### src/rtl/ir_cmd_scheduler.sv
// ir_cmd_scheduler: validates NEC frames, tags held-button repeats, queues commands, resets the decoder on error.
// Latency: new_code_in at N -> CHECK N+1 -> PUSH N+2 -> cmd_valid_out at N+3 when the FIFO was empty.
// Backpressure: cmd_ready_in pops the FWFT head; a frame meeting a full FIFO is dropped and counted.
// Optional IR_ADDR_FILTER_EN: only frames addressed to ADDR are accepted.

module ir_cmd_fifo #(
    parameter int WIDTH = 17,
    parameter int DEPTH = 4
) (
    input  logic             i_clk,
    input  logic             i_rst_n,
    input  logic             i_wr_vld,
    input  logic [WIDTH-1:0] i_wr_dat,
    output logic             o_wr_rdy,
    output logic             o_rd_vld,
    output logic [WIDTH-1:0] o_rd_dat,
    input  logic             i_rd_rdy
);
    localparam int AW = $clog2(DEPTH);
    localparam int CW = $clog2(DEPTH) + 1;

    logic [WIDTH-1:0] r_mem [DEPTH];
    logic [AW-1:0]    r_wr_ptr;
    logic [AW-1:0]    r_rd_ptr;
    logic [CW-1:0]    r_count;
    logic             w_full;
    logic             w_push;
    logic             w_pop;

    assign w_full   = (r_count == CW'(DEPTH));
    assign o_rd_vld = (r_count != '0);
    // A full FIFO can still take a write when the head leaves in the same cycle.
    assign o_wr_rdy = !w_full || i_rd_rdy;
    assign w_pop    = o_rd_vld && i_rd_rdy;
    assign w_push   = i_wr_vld && o_wr_rdy;
    assign o_rd_dat = o_rd_vld ? r_mem[r_rd_ptr] : '0;

    always_ff @(posedge i_clk or negedge i_rst_n) begin
        if (!i_rst_n) begin
            r_wr_ptr <= '0;
            r_rd_ptr <= '0;
            r_count  <= '0;
        end else begin
            if (w_push) begin
                r_wr_ptr <= r_wr_ptr + AW'(1);
            end
            if (w_pop) begin
                r_rd_ptr <= r_rd_ptr + AW'(1);
            end
            case ({w_push, w_pop})
                2'b10:   r_count <= r_count + CW'(1);
                2'b01:   r_count <= r_count - CW'(1);
                default: r_count <= r_count;
            endcase
        end
    end

    always_ff @(posedge i_clk) begin
        if (w_push) begin
            r_mem[r_wr_ptr] <= i_wr_dat;
        end
    end
endmodule

module ir_cmd_scheduler #(
    parameter logic [7:0] ADDR           = 8'h20,
    parameter int         FIFO_DEPTH     = 4,
    parameter int         HOLD_CYCLES    = 11000000,
    parameter int         RECOVER_CYCLES = 16
) (
    input  logic        clk_in,
    input  logic        rst_n_in,
    input  logic [31:0] code_in,
    input  logic        new_code_in,
    input  logic [2:0]  error_in,
    output logic        dec_rst_out,
    output logic [7:0]  cmd_out,
    output logic [7:0]  addr_out,
    output logic        repeat_out,
    output logic        cmd_valid_out,
    input  logic        cmd_ready_in,
    output logic [7:0]  drop_count_out,
    output logic [1:0]  state_out
);
    typedef enum logic [1:0] {
        ST_IDLE    = 2'd0,
        ST_CHECK   = 2'd1,
        ST_PUSH    = 2'd2,
        ST_RECOVER = 2'd3
    } state_t;

    typedef struct packed {
        logic [7:0] addr;
        logic [7:0] cmd;
        logic       rpt;
    } meta_t;

    localparam int TW = $clog2(HOLD_CYCLES + 1);
    localparam int RW = $clog2(RECOVER_CYCLES) + 1;

    state_t      r_state;
    state_t      w_state_nxt;
    logic [31:0] r_code;
    logic [31:0] r_last_code;
    logic [TW-1:0] r_hold;
    logic [RW-1:0] r_rec_cnt;
    logic [7:0]  r_drop;

    logic        w_code_ok;
    logic        w_addr_ok;
    logic        w_repeat;
    logic        w_latch;
    logic        w_rec_start;
    logic        w_fifo_wr_vld;
    logic        w_fifo_wr_rdy;
    logic        w_fifo_rd_vld;
    meta_t       w_fifo_wr_dat;
    meta_t       w_fifo_rd_dat;
    logic        w_drop_busy;
    logic        w_drop_fsm;
    logic [8:0]  w_drop_sum;

    assign w_code_ok = (r_code[23:16] == ~r_code[31:24]) && (r_code[7:0] == ~r_code[15:8]);
`ifdef IR_ADDR_FILTER_EN
    assign w_addr_ok = (r_code[31:24] == ADDR);
`else
    assign w_addr_ok = (r_code[31:24] == ADDR) || 1'b1;
`endif

    // A repeat is the same full frame seen again while the hold window is still open.
    assign w_repeat      = (r_code == r_last_code) && (r_hold != '0);
    assign w_fifo_wr_dat = '{addr: r_code[31:24], cmd: r_code[15:8], rpt: w_repeat};
    assign w_drop_busy   = new_code_in && (r_state != ST_IDLE);

    always_comb begin
        w_state_nxt   = r_state;
        w_latch       = 1'b0;
        w_rec_start   = 1'b0;
        w_fifo_wr_vld = 1'b0;
        w_drop_fsm    = 1'b0;
        case (r_state)
            ST_IDLE: begin
                if (error_in != 3'd0) begin
                    w_state_nxt = ST_RECOVER;
                    w_rec_start = 1'b1;
                    w_drop_fsm  = new_code_in;
                end else if (new_code_in) begin
                    w_state_nxt = ST_CHECK;
                    w_latch     = 1'b1;
                end
            end
            ST_CHECK: begin
                if (w_code_ok && w_addr_ok) begin
                    w_state_nxt = ST_PUSH;
                end else begin
                    w_state_nxt = ST_IDLE;
                    w_drop_fsm  = 1'b1;
                end
            end
            ST_PUSH: begin
                w_fifo_wr_vld = 1'b1;
                w_drop_fsm    = !w_fifo_wr_rdy;
                w_state_nxt   = ST_IDLE;
            end
            ST_RECOVER: begin
                if (r_rec_cnt == '0) begin
                    w_state_nxt = ST_IDLE;
                end
            end
            default: w_state_nxt = ST_IDLE;
        endcase
    end

    // Up to two drops can land in one cycle (internal reject plus a strobe while busy).
    assign w_drop_sum = {1'b0, r_drop} + {8'd0, w_drop_busy} + {8'd0, w_drop_fsm};

    always_ff @(posedge clk_in or negedge rst_n_in) begin
        if (!rst_n_in) begin
            r_state <= ST_IDLE;
        end else begin
            r_state <= w_state_nxt;
        end
    end

    always_ff @(posedge clk_in or negedge rst_n_in) begin
        if (!rst_n_in) begin
            r_code      <= '0;
            r_last_code <= '0;
            r_hold      <= '0;
            r_rec_cnt   <= '0;
            r_drop      <= '0;
        end else begin
            if (w_latch) begin
                r_code <= code_in;
            end
            if (r_state == ST_PUSH) begin
                r_last_code <= r_code;
                r_hold      <= TW'(HOLD_CYCLES);
            end else if (r_hold != '0) begin
                r_hold <= r_hold - TW'(1);
            end
            if (w_rec_start) begin
                r_rec_cnt <= RW'(RECOVER_CYCLES - 1);
            end else if (r_rec_cnt != '0) begin
                r_rec_cnt <= r_rec_cnt - RW'(1);
            end
            r_drop <= w_drop_sum[8] ? 8'hFF : w_drop_sum[7:0];
        end
    end

    ir_cmd_fifo #(
        .WIDTH ($bits(meta_t)),
        .DEPTH (FIFO_DEPTH)
    ) u_fifo (
        .i_clk    (clk_in),
        .i_rst_n  (rst_n_in),
        .i_wr_vld (w_fifo_wr_vld),
        .i_wr_dat (w_fifo_wr_dat),
        .o_wr_rdy (w_fifo_wr_rdy),
        .o_rd_vld (w_fifo_rd_vld),
        .o_rd_dat (w_fifo_rd_dat),
        .i_rd_rdy (cmd_ready_in)
    );

    assign dec_rst_out    = (r_state == ST_RECOVER);
    assign state_out      = r_state;
    assign cmd_valid_out  = w_fifo_rd_vld;
    assign cmd_out        = w_fifo_rd_dat.cmd;
    assign addr_out       = w_fifo_rd_dat.addr;
    assign repeat_out     = w_fifo_rd_dat.rpt;
    assign drop_count_out = r_drop;
endmodule

### config.mk
export PLATFORM = ihp-sg13g2
export DESIGN_NAME = ir_cmd_scheduler
export DESIGN_NICKNAME = d
export VERILOG_FILES = /design/src/rtl/ir_cmd_scheduler.sv
export SDC_FILE = /design/constraint.sdc
export NUM_CORES = 1
export LEC_CHECK = 0
export ABC_AREA = 1
export ABC_CLOCK_PERIOD_IN_PS = 2100
export BUFFER_PORTS_ARGS = -buffer_cell sg13g2_buf_2
export CORE_MARGIN = 25
export CORE_UTILIZATION = 39
export DETAILED_ROUTE_END_ITERATION = 8
export PLACE_DENSITY_LB_ADDON = 0.15
export SLEW_MARGIN = 20
export SYNTH_ARGS = -nofsm -noshare
export SYNTH_HDL_FRONTEND = slang
export SYNTH_SLANG_ARGS = --single-unit
### constraint.sdc
create_clock -name clk_in -period 2.1 [get_ports clk_in]
set_input_delay 0.21 -clock clk_in [delete_from_list [all_inputs] [get_ports clk_in]]
set_output_delay 0.21 -clock clk_in [all_outputs]
set_load 0.03 [all_outputs]
==> results of run 1 <==
-- area by class of cell --
class	instances	share of cell area [%]
clock inverter	14	0.414
clock buffer	49	8.16
timing repair buffer	170	8.24
inverter	84	2.48
multi-input combinational	627	30.7
sequential	178	47.3
tie	68	2.68
-- sequential cells by signal (all words and copies together) (netlist names) --
register         count
u_fifo.r_count       3
u_fifo.r_mem        68
u_fifo.r_wr_ptr      2
r_hold              24
state_out            2
r_rec_cnt            5
r_last_code         32
drop_count_out       8
u_fifo.r_rd_ptr      2
r_code              32
-- power by group through the flow --
stage               logic (mW)  registers [mW]  clock network (mW)
detailed placement        3.95            7.13                   0
global placement          3.90            7.11                   0
global route              4.45            7.21                3.60
finish                    3.89            7.08                3.39
CTS                       3.99            7.10                3.44
floorplan                 2.69            7.02                   0
-- path summary, 6_finish.rpt --
check	from	end	slack [ns]	depth (start not counted)
hold reg to reg	u_fifo.r_rd_ptr[1]	u_fifo.r_rd_ptr[1]	0.28	1
max in group asynchronous	rst_n_in	r_code[29]	1.36	4
setup / recovery	r_hold[0]	r_hold[11]	0.18	15
hold / removal	code_in[23]	r_code[23]	0.02	3
setup reg to reg	r_hold[0]	r_hold[11]	0.18	15
min in group asynchronous	rst_n_in	drop_count_out[3]	0.06	1
-- worst reg2reg max path, stage by stage (launching register included) --
cell and delay [ns]:
dfrbpq_1 0.21, nor3_2 0.15, nand2b_2 0.10, nor2_2 0.08, nand2b_2 0.07, nor2_2 0.07
nand2b_2 0.08, nor2_2 0.07, nand2_2 0.08, nor2b_2 0.10, nand3_1 0.12, nor3_2 0.15
nand3_1 0.14, nor2_2 0.11, buf_1 0.18, a21oi_1 0.06
-- layer usage --
layer	part of all wire [%]	wire, µm	vias up	track usage, %
Metal3	48	13300	37	10.8
Metal5	0	0	-	0
Metal1	-	-	3627	-
Metal4	0.94	262	0	0.0633
Metal2	51	14100	2873	13.9
-- kinds of logic after synthesis --
| kind of cell | after synthesis | synth area share, % |
|---|---|---|
| AND/OR/NAND/NOR | 342 | 18.2 |
| AO/OA/AOI/OAI | 235 | 14.2 |
| flip-flops | 178 | 57.3 |
| buffers and inverters | 133 | 5.54 |
| XOR/XNOR | 50 | 4.77 |
| other | 1 | 0.0477 |
-- through the flow --
step	hold WS, ns	worst slack (ns)	total power [mW]	instance area, µm²	setup TNS [ns]
after floorplan	0.260	0.320	9.71	15700	0
after global placement	0.276	0.219	11.0	16600	0
after detailed placement	0.277	0.169	11.1	16600	0
after CTS	0.000467	0.154	14.5	18400	0
after global routing	0.000669	-0.0401	15.3	18400	-0.344
final	0.0228	0.179	14.4	18400	0
-- synth_stat cells (2+ instances only) --
master	instances
nand3_1	32
nor2_2	4
o21ai_1	79
a21o_1	2
nand2b_2	3
nor2_1	123
nand4_1	5
a221oi_1	4
xnor2_1	41
nor3_1	13
buf_4	2
xor2_1	9
inv_1	84
and3_1	2
nand2_1	102
nand2b_1	41
a21oi_1	149
nor4_1	3
nor2b_1	7
nor3_2	2
dfrbpq_1	178
buf_1	46
-- timing repair --
action / in CTS / in global routing
hold buffers: 16 / 0
hold endpoints to repair: 16 / 0
gates resized for setup: 0 / 1
endpoints found under the setup margin: 0 / 18
==> summary.md, run 1 <==
| Metric | Value |
|---|---|
| Synthesis-stage register bit count | `roughly 180` |
| Most used cell, CP | `nor2_2` |
| Final Util | `48.6%` |
| Overflow after GRT | `0` |
| Most frequent cells in the layout | `dfrbpq_1 (178), a21oi_1 (149), nor2_1 (123)` |
| Post-synth top flop | `dfrbpq_1` |
| Outcome | `complete, but fails checks` |
| Port Buffers | `67` |
| Final hold violation count | `0` |
| Mapped Cells | `between 900 and 1000` |
| Min-Delay Path Class | `in -> reg` |
| Max-fanout violation count | `1` |
| Tap Cells | `0` |
| H-tree Lvls | `5` |
| Insertion delay to the later sink of the worst-skew pair | `approximately 0.37 ns` |
| Register area | `around 0.0087 mm²` |
| Cell variety after synth | `30` |
| Detailed-route wire length per cell | `approximately 23 µm` |
| Initial antenna violation count | `0` |
| Mean post-synth cell area | `around 16 µm²` |
| Drt first pass iters | `4` |
| First DRT Iteration DRCs | `around 200` |
| CTS Buf Count | `49` |
| RSZ-0062 raised after global routing | `yes` |
| Ys Warns | `1` |
| Clk pwr share | `a little under a quarter` |
| Internal | `about 10 mW` |
| Post-Route WL | `~28 mm` |
| Slowest CP cell | `dfrbpq_1` |
| Startpoint types | `flip-flop` |
| CTS Sinks | `~180` |
| Part of the power in registers | `around half` |
| Slew headroom | `about nine tenths` |
| Area contributors post-synth | `dfrbpq_1 (57%), a21oi_1 (8.9%), nor2_1 (5.9%)` |
| Post-synthesis sequential area ratio | `a little under three fifths` |
| Largest area contributor in the netlist | `dfrbpq_1` |
| Ports | `slightly below 70` |
| Minimum clock period | `roughly 1.9 ns` |
| Reported leakage power | `about 1300 nW` |
| ANT cells | `0` |
| Post-Syn Area | `roughly 0.015 mm²` |
| Crit share post-route | `between 90% and 100%` |
| Multi-input gate area | `~0.0057 mm²` |
| Crit path largest cell delay | `between 0.2 and 0.25 ns` |
| Skew final | `roughly 0.003 ns` |
| Vias | `approximately 6500` |
| Peak Freq | `around 520 MHz` |
| Post-Layout Cell Count | `between 1000 and 1500` |
| Buf/Inv on CP | `1` |
| Peak VDD IR | `around 0.015 V` |
| GP Congestion | `roughly 0.5` |
| Wire length of the first global-routing pass | `43.7 mm` |
| Comb pwr share | `between 20% and 30%` |
| Vias per cell | `5.49` |
| Pwr/cell area | `between 700 and 800 mW/mm²` |
| Final setup fails | `0` |
| Final Net Count | `1217` |
| Die Width | `~250 µm` |
| Largest net degree at the start of global routing | `17` |
| Ratio of cells with drive above 1 in the final layout | `between 10% and 20%` |
| Failing checks | `fanout limit` |
| Starting Density | `40.1%` |
| CTS tree | `done` |
| Inst Count DP | `between 1000 and 1500` |
| Critical Path AT | `about 2.2 ns` |
| Area of the die | `around 0.06 mm²` |
| Max Slew Vio Count | `0` |
| Clock tree buffer depth | `3` |
| Clk root buf | `buf_8` |
| Switching Share | `approximately 29%` |
| Vias in the first global route | `about 7000` |
| Die Height | `around 250 µm` |
| Antenna Nets Post-Route | `0` |
| WP data required | `2.34 ns` |
| FP Rows | `51` |
| DRC Markers | `0` |
| CORE AREA | `0.0379 mm²` |
| Critical path type | `reg -> reg` |
| Clock Pin Slew Worst Setup and Hold Paths | `around 0.030 ns` |
| Worst path cell trace | `nor3_2, nand2b_2, nor2_2, nand2b_2, nor2_2, nand2b_2, nor2_2, nand2_2, nor2b_2, nand3_1, nor3_2, nand3_1, nor2_2, buf_1, a21oi_1` |
| Fillers | `about 2200` |
| Worst-Margin Slew | `0.298 ns` |
| # Post-CTS Setup Buffers | `0` |
| Max FO, Critical Path | `7` |
| Top cell type's share of synthesized area | `57.3%` |
| Post-DP HPWL | `approximately 21 mm` |
| Max-cap violations | `0` |
| Crit-path leading delay family | `simple AND/OR/NAND/NOR gates` |
| GRT Overall Usage | `roughly 6.1%` |
| NetSw | `4.11 mW` |
| Worst setup EP type | `flip-flop` |
| Most common cell after layout, fill and taps aside | `dfrbpq_1` |
| Area growth syn-to-layout | `21.0%` |
(Power assumes the default switching activity.)
==> run 2, diff against run 1 <==
--- a/config.mk
+++ b/config.mk
@@ -11,6 +11,7 @@
 export CORE_MARGIN = 25
 export CORE_UTILIZATION = 39
 export DETAILED_ROUTE_END_ITERATION = 8
+export GPL_TIMING_DRIVEN = 0
 export PLACE_DENSITY_LB_ADDON = 0.15
 export SLEW_MARGIN = 20
 export SYNTH_ARGS = -nofsm -noshare
==> summary.md, run 2 (synthesized netlist as in run 1, its figures left out) <==
| Metric | Value |
|---|---|
| Tap Cells | `0 (unchanged)` |
| DP Area | `0.0168 mm² (was 0.0166 mm²)` |
| Final setup fails | `0 (unchanged)` |
| Vias | `6868 (was 6537)` |
| R2R Setup Slk | `0.18 ns (about the same)` |
| R2r endpoint | `r_hold[14] (was r_hold[11])` |
| Die Height | `248 µm (unchanged)` |
| Crit path launch | `r_hold[1] (was r_hold[0])` |
| Minimum clock period | `1.92 ns (about the same)` |
| Starting Density | `40.1% (unchanged)` |
| Skew final | `0.00571 ns (was 0.00301 ns)` |
| Detailed-route wire length per cell | `25.4 µm (was 23.3 µm)` |
| Largest net degree at the start of global routing | `17 (unchanged)` |
| Metal3 routed WL | `15.0 mm (was 13.3 mm)` |
| Outcome | `complete, but fails checks (unchanged)` |
| Tot Pwr | `14.6 mW (was 14.4 mW)` |
| GRT Overall Usage | `6.80% (was 6.10%)` |
| Largest register by flop count | `u_fifo.r_mem (unchanged)` |
| Critical path type | `reg -> reg (unchanged)` |
| Metal2 Wirelength | `15.7 mm (was 14.1 mm)` |
| Max-cap violations | `0 (unchanged)` |
| Final Util | `49.3% (was 48.6%)` |
| Clock Pin Slew Worst Setup and Hold Paths | `0.03 ns (about the same)` |
| Min-Delay Path Class | `in -> reg (unchanged)` |
| Area growth syn-to-layout | `22.7% (was 21.0%)` |
| CTS Sinks | `178 (unchanged)` |
| Port Buffers | `67 (unchanged)` |
| H-tree Lvls | `5 (unchanged)` |
| Inst Count DP | `1135 (was 1111)` |
| Antenna Nets Post-Route | `0 (unchanged)` |
| CTS Buf Count | `49 (unchanged)` |
| Worst setup EP type | `flip-flop (unchanged)` |
| WP data required | `2.35 ns (was 2.34 ns)` |
| ANT cells | `0 (unchanged)` |
| Total negative slack | `0 ns (unchanged)` |
| FP Rows | `51 (unchanged)` |
| Reg2reg start | `r_hold[1] (was r_hold[0])` |
| Die Width | `248 µm (unchanged)` |
| DRC Markers | `0 (unchanged)` |
| Hold Path Sink | `r_code[23] (unchanged)` |
| Vias per cell | `5.61 (was 5.49)` |
| Worst-Margin Slew | `0.298 ns (about the same)` |
| Hold path depth | `3 (unchanged)` |
| Top flop regs | `u_fifo.r_mem x68, r_code x32, r_last_code x32 (unchanged)` |
| CORE AREA | `0.0379 mm² (unchanged)` |
| Drt first pass iters | `4 (unchanged)` |
| Worst Reg-to-Reg Cells | `19 (was 15)` |
| Pre-CTS setup slack | `-0.383 ns (was 0.169 ns)` |
| Crit share post-route | `91.5% (about the same)` |
| Final hold violation count | `0 (unchanged)` |
| Post-route setup slack | `0.179 ns (about the same)` |
| Overflow after GRT | `0 (unchanged)` |
| Final Net Count | `1252 (was 1217)` |
| Clock tree buffer depth | `3 (unchanged)` |
| Critical Path AT | `2.17 ns (was 2.16 ns)` |
| Ports | `68 (unchanged)` |
| Most frequent cells in the layout | `dfrbpq_1 (176), a21oi_1 (149), nor2_1 (123) (was dfrbpq_1 (178), a21oi_1 (149), nor2_1 (123))` |
| Area of the die | `0.0613 mm² (unchanged)` |
| Wire length of the first global-routing pass | `48.3 mm (was 43.7 mm)` |
| Most common cell after layout, fill and taps aside | `dfrbpq_1 (unchanged)` |
| Initial antenna violation count | `0 (unchanged)` |
| Insertion delay to the later sink of the worst-skew pair | `0.37 ns (about the same)` |
| Top sig layer | `Metal4 (unchanged)` |
| Post-DP HPWL | `23.8 mm (was 21.1 mm)` |
| Post-Layout Cell Count | `1225 (was 1190)` |
| CTS tree | `done (unchanged)` |
| Metal4 wire len | `412 µm (was 262 µm)` |
| GP Congestion | `0.489 (was 0.498)` |
| Max-fanout violation count | `1 (unchanged)` |
| Failing checks | `fanout limit (unchanged)` |
| Vias in the first global route | `7394 (was 6928)` |
| Startpoint types | `flip-flop (unchanged)` |
| Hold path start | `code_in[23] (unchanged)` |
| Max FO, Critical Path | `8 (was 7)` |
| First DRT Iteration DRCs | `227 (was 202)` |
| WHS | `0.0191 ns (was 0.0228 ns)` |
| Slew headroom | `88.1% (about the same)` |
| Max Slew Vio Count | `0 (unchanged)` |
| Peak VDD IR | `0.00930 V (was 0.0152 V)` |
| Post-Route WL | `31.1 mm (was 27.7 mm)` |
| Clk root buf | `buf_8 (unchanged)` |
| Reported leakage power | `1300 nW (was 1320 nW)` |
| Largest register FFs | `68 (unchanged)` |
| Peak Freq | `521 MHz (about the same)` |
| Final instance area | `0.0187 mm² (was 0.0184 mm²)` |
| Pwr/cell area | `780 mW/mm² (was 779 mW/mm²)` |
| Ratio of cells with drive above 1 in the final layout | `11.3% (about the same)` |
## run 2: layout make-up
type | instances | area [µm²]
Fill cell | 2277 | 19200
Sequential cell | 178 | 8720
Multi-Input combinational cell | 627 | 5660
Clock buffer | 49 | 1500
Timing Repair Buffer | 156 | 1390
Tie cell | 68 | 494
Inverter | 84 | 457
Buffer | 49 | 386
Clock inverter | 14 | 76.2
## run 2: power breakdown
part,switching [mW],internal [mW],total (mW)
Combinational,2.58,1.56,4.14
Clock,1.10,2.28,3.38
Sequential,0.588,6.47,7.06
Total,4.26,10.3,14.6
## run 2: repair_timing
item                                    in CTS  in global routing
hold endpoints to repair                    11                  0
resized for setup                            2                 10
pin swaps                                    3                  8
setup buffers                                5                 11
endpoints found under the setup margin      20                 41
hold buffers                                11                  0
## run 2: critical path, cell delays in order, from the launching register on
cell,delay [ns]
dfrbpq_2,0.19
nor3_2,0.12
nand2b_2,0.08
nor2_2,0.08
nand2b_2,0.08
nor2_2,0.08
nand2b_2,0.08
nor2_2,0.09
nand2_2,0.08
nor2b_2,0.06
nand3_1,0.08
buf_4,0.11
nor3_2,0.09
nand3_1,0.11
buf_4,0.10
buf_8,0.08
nor2_2,0.09
buf_8,0.10
buf_8,0.07
a21oi_1,0.04
## run 2: worst max path at each step
stage | endpoint | slack, ns | cells past startpoint
after floorplan | r_hold[11] | 0.32 | 17
after global placement | r_hold[11] | 0.003 | 17
after detailed placement | r_hold[16] | -0.38 | 19
after CTS | r_hold[16] | 0.004 | 19
after global routing | r_hold[15] | -0.002 | 19
final | r_hold[14] | 0.18 | 19
## run 2: per-layer routing
layer / track usage, % / up-vias
Metal1: - / 3704
Metal2: 15.6 / 3108
Metal3: 11.9 / 56
Metal4: 0 / 0
Metal5: 0 / -
==> run 3, diff against run 2 <==
--- a/config.mk
+++ b/config.mk
@@ -5,9 +5,10 @@
 export SDC_FILE = /design/constraint.sdc
 export NUM_CORES = 1
 export LEC_CHECK = 0
-export ABC_AREA = 1
 export ABC_CLOCK_PERIOD_IN_PS = 2100
 export BUFFER_PORTS_ARGS = -buffer_cell sg13g2_buf_2
+export CELL_PAD_IN_SITES_DETAIL_PLACEMENT = 0
+export CELL_PAD_IN_SITES_GLOBAL_PLACEMENT = 2
 export CORE_MARGIN = 25
 export CORE_UTILIZATION = 39
 export DETAILED_ROUTE_END_ITERATION = 8
==> summary.md, run 3 <==
| Metric | Value |
|---|---|
| Outcome | `complete, but fails checks (unchanged)` |
| Failing checks | `fanout limit (unchanged)` |
| Ports | `68 (unchanged)` |
| Inst Count DP | `837 (was 1135)` |
| Final hold violation count | `0 (unchanged)` |
| Startpoint types | `flip-flop (unchanged)` |
| Max-fanout violation count | `1 (unchanged)` |
| Total negative slack | `0 ns (unchanged)` |
| Most frequent cells in the layout | `dfrbpq_1 (178), mux2_1 (134), buf_2 (81) (was dfrbpq_1 (176), a21oi_1 (149), nor2_1 (123))` |
| Critical path type | `reg -> out (was reg -> reg)` |
| FP Rows | `52 (was 51)` |
| Part of the power in registers | `48.1% (was 48.4%)` |
| H-tree Lvls | `5 (unchanged)` |
| Initial antenna violation count | `0 (unchanged)` |
| Worst Setup EP | `addr_out[5] (was r_hold[14])` |
| Max-cap violations | `0 (unchanged)` |
| Crit share post-route | `92.5% (was 91.5%)` |
| Synth top cells by count | `dfrbpq_1 (178), mux2_1 (134), xnor2_1 (54) (was dfrbpq_1 (178), a21oi_1 (149), nor2_1 (123))` |
| Clock Pin Slew Worst Setup and Hold Paths | `0.03 ns (about the same)` |
| Area growth syn-to-layout | `20.6% (was 22.7%)` |
| Comb pwr share | `28.2% (was 28.4%)` |
| Max FO, Critical Path | `8 (unchanged)` |
| Post-Syn Area | `0.0154 mm² (was 0.0152 mm²)` |
| CTS tree | `done (unchanged)` |
| Min-Delay Path Class | `in -> reg (unchanged)` |
| Tap Cells | `0 (unchanged)` |
| Worst setup EP type | `primary output (was flip-flop)` |
| RSZ-0062 raised after global routing | `no` |
| GRT Overall Usage | `6.31% (was 6.80%)` |
| Switching Share | `24.2% (was 29.2%)` |
| ANT cells | `0 (unchanged)` |
| CORE AREA | `0.0389 mm² (was 0.0379 mm²)` |
| Post-Layout Cell Count | `912 (was 1225)` |
| Vias in the first global route | `6106 (was 7394)` |
| GP Congestion | `0.495 (was 0.489)` |
| Slew headroom | `87.3% (was 88.1%)` |
| Top cell type's share of synthesized area | `56.7% (was 57.3%)` |
| # Post-CTS Setup Buffers | `0 (was 5)` |
| Final setup fails | `0 (unchanged)` |
| Clock tree buffer depth | `3 (unchanged)` |
| R2R Setup Slk | `0.23 ns (was 0.18 ns)` |
| Post-Route WL | `29.1 mm (was 31.1 mm)` |
| Xor-xnor portion of the synthesized cell area | `5.85% (was 4.77%)` |
| Mapped Cells | `663 (was 939)` |
| Detailed-route wire length per cell | `31.9 µm (was 25.4 µm)` |
| First DRT Iteration DRCs | `181 (was 227)` |
| Post-synth top flop | `dfrbpq_1 (unchanged)` |
| Most common cell after layout, fill and taps aside | `dfrbpq_1 (unchanged)` |
| Post-synthesis compound-gate area fraction | `3.04% (was 14.2%)` |
| Ratio of cells with drive above 1 in the final layout | `17.7% (was 11.3%)` |
| Cell variety after synth | `35 (was 30)` |
| Minimum clock period | `1.94 ns (was 1.92 ns)` |
| Pwr/cell area | `766 mW/mm² (was 780 mW/mm²)` |
| Critical Path AT | `1.73 ns (was 2.17 ns)` |
| Die Height | `249 µm (was 248 µm)` |
| Reg2reg start | `u_fifo.r_count[2] (was r_hold[1])` |
| Largest family of logic cells by synthesized area | `multiplexers (was simple AND/OR/NAND/NOR gates)` |
| Skew final | `0.0146 ns (was 0.00571 ns)` |
| Largest register FFs | `68 (unchanged)` |
| Drt first pass iters | `4 (unchanged)` |
| Post-synthesis sequential area ratio | `56.7% (was 57.3%)` |
| Top flop regs | `u_fifo.r_mem x68, r_code x32, r_last_code x32 (unchanged)` |
| Antenna Nets Post-Route | `0 (unchanged)` |
| Insertion delay to the later sink of the worst-skew pair | `0.38 ns (was 0.37 ns)` |
| Starting Density | `39.6% (was 40.1%)` |
| Port Buffers | `66 (was 67)` |
| Largest area contributor in the netlist | `dfrbpq_1 (unchanged)` |
| CTS Buf Count | `49 (unchanged)` |
| DRC Markers | `0 (unchanged)` |
| Largest register by flop count | `u_fifo.r_mem (unchanged)` |
| Final Net Count | `939 (was 1252)` |
| Die Width | `249 µm (was 248 µm)` |
| Area contributors post-synth | `dfrbpq_1 (57%), mux2_1 (16%), xnor2_1 (5.1%) (was dfrbpq_1 (57%), a21oi_1 (8.9%), nor2_1 (5.9%))` |
| Overflow after GRT | `0 (unchanged)` |
| Largest net degree at the start of global routing | `17 (unchanged)` |
| Synthesis-stage register bit count | `178 (unchanged)` |
| Area of the die | `0.0618 mm² (was 0.0613 mm²)` |
| Peak VDD IR | `0.00613 V (was 0.00930 V)` |
| Worst Reg-to-Reg Cells | `9 (was 19)` |
| Worst-Margin Slew | `0.319 ns (was 0.298 ns)` |
| WP data required | `1.89 ns (was 2.35 ns)` |
| Pre-CTS setup slack | `0.100 ns (was -0.383 ns)` |
| NetSw | `3.45 mW (was 4.26 mW)` |
| Wire length of the first global-routing pass | `44.3 mm (was 48.3 mm)` |
| Most frequent cell after synthesis | `dfrbpq_1 (unchanged)` |
| R2r endpoint | `u_fifo.r_mem[1][11] (was r_hold[14])` |
| Vias per cell | `5.95 (was 5.61)` |
| Max Slew Vio Count | `0 (unchanged)` |
| Crit path launch | `u_fifo.r_rd_ptr[0] (was r_hold[1])` |
| Mean post-synth cell area | `23.2 µm² (was 16.2 µm²)` |
| Peak Freq | `515 MHz (was 521 MHz)` |
| Mux share of post-synthesis cell area | `20.0% (was 0%)` |
| Internal | `10.8 mW (was 10.3 mW)` |
| Post-synthesis simple-gate area fraction | `10.0% (was 18.2%)` |
| Tot Pwr | `14.2 mW (was 14.6 mW)` |
| Vias | `5429 (was 6868)` |
| Clk pwr share | `23.7% (was 23.2%)` |
| Ys Warns | `1 (unchanged)` |
| Post-DP HPWL | `22.2 mm (was 23.8 mm)` |
| Post-route setup slack | `0.158 ns (was 0.179 ns)` |
| Final Util | `47.8% (was 49.3%)` |
| CTS Sinks | `178 (unchanged)` |
| Reported leakage power | `1400 nW (was 1300 nW)` |
| Clk root buf | `buf_8 (unchanged)` |
run 3: cell count changes after synthesis, sizes merged, moves of 35 or more:
cell and change:
o21ai -55, inv -76, nand2b -35, a21oi -130, mux2 +134, nor2 -110
nand2 -71
run 3: logic make-up (layout without fill, tap and decap cells):
family                    count (synthesis)  after routing
AOI/OAI and AO/OA                        48             48
buffers and inverters                    59            241
DFF                                     178            178
other                                     1             68
and+or+nand+nor                         164            164
xor gates and xnor gates                 62             62
muxes                                   151            151
run 3: layout make-up:
type	count	area (µm²)
inverters	8	43.5
fillers	2183	20300
plain buffers	51	630
clock inverters	14	76.2
clock buffers	49	1500
repair buffers	119	1100
tie cells	68	494
flip-flops and latches	178	8720
multi-input cells	425	5990
run 3: worst max-delay path, stage by stage, from the launching register on:
cell	delay, ns
dfrbpq_1	0.17
buf_2	0.10
buf_4	0.18
buf_2	0.17
buf_2	0.23
mux4_1	0.29
nor2b_1	0.08
buf_2	0.12
run 3: through the flow:
step           area (µm²)  hold WS [ns]
3_5_place_dp        16800         0.281
4_1_cts             18400      0.000118
5_1_grt             18600       0.00115
6_report            18600        0.0320
2_1_floorplan       15900         0.262
3_3_place_gp        16500         0.275
run 3: power groups by stage:
stage	logic, mW	registers (mW)	clock network, mW
3_5_place_dp	4.04	6.88	0
6_report	4.01	6.83	3.38
4_1_cts	4.07	6.85	3.42
5_1_grt	4.38	6.94	3.58
2_1_floorplan	2.98	6.78	0
3_3_place_gp	3.88	6.84	0
run 3: worst min path at each step:
stage                  startpoint                 end  slack (ns)  cells after the start
2_1_floorplan  u_fifo.r_mem[1][0]  u_fifo.r_mem[1][0]        0.26                      2
3_3_place_gp   u_fifo.r_mem[1][0]  u_fifo.r_mem[1][0]        0.28                      2
3_5_place_dp   u_fifo.r_mem[1][0]  u_fifo.r_mem[1][0]        0.28                      2
4_1_cts               code_in[23]          r_code[23]      0.0001                      2
5_1_grt               code_in[16]          r_code[16]       0.001                      2
6_report              code_in[16]          r_code[16]        0.03                      2
run 3: metal layers:
| metal | vias up | share of wire (%) | routed length, µm | track usage [%] |
|---|---|---|---|---|
| Metal5 | - | 0 | 0 | 0 |
| Metal3 | 21 | 45 | 13200 | 10.3 |
| Metal1 | 2904 | - | - | - |
| Metal2 | 2504 | 54 | 15800 | 15.5 |
| Metal4 | 0 | 0.22 | 64 | 0 |
run 3: timing repair:
action,in CTS,in global routing
hold buffers,0,12
endpoints found under the setup margin,6,7
gates resized for setup,2,3
endpoints found under the hold margin,0,12
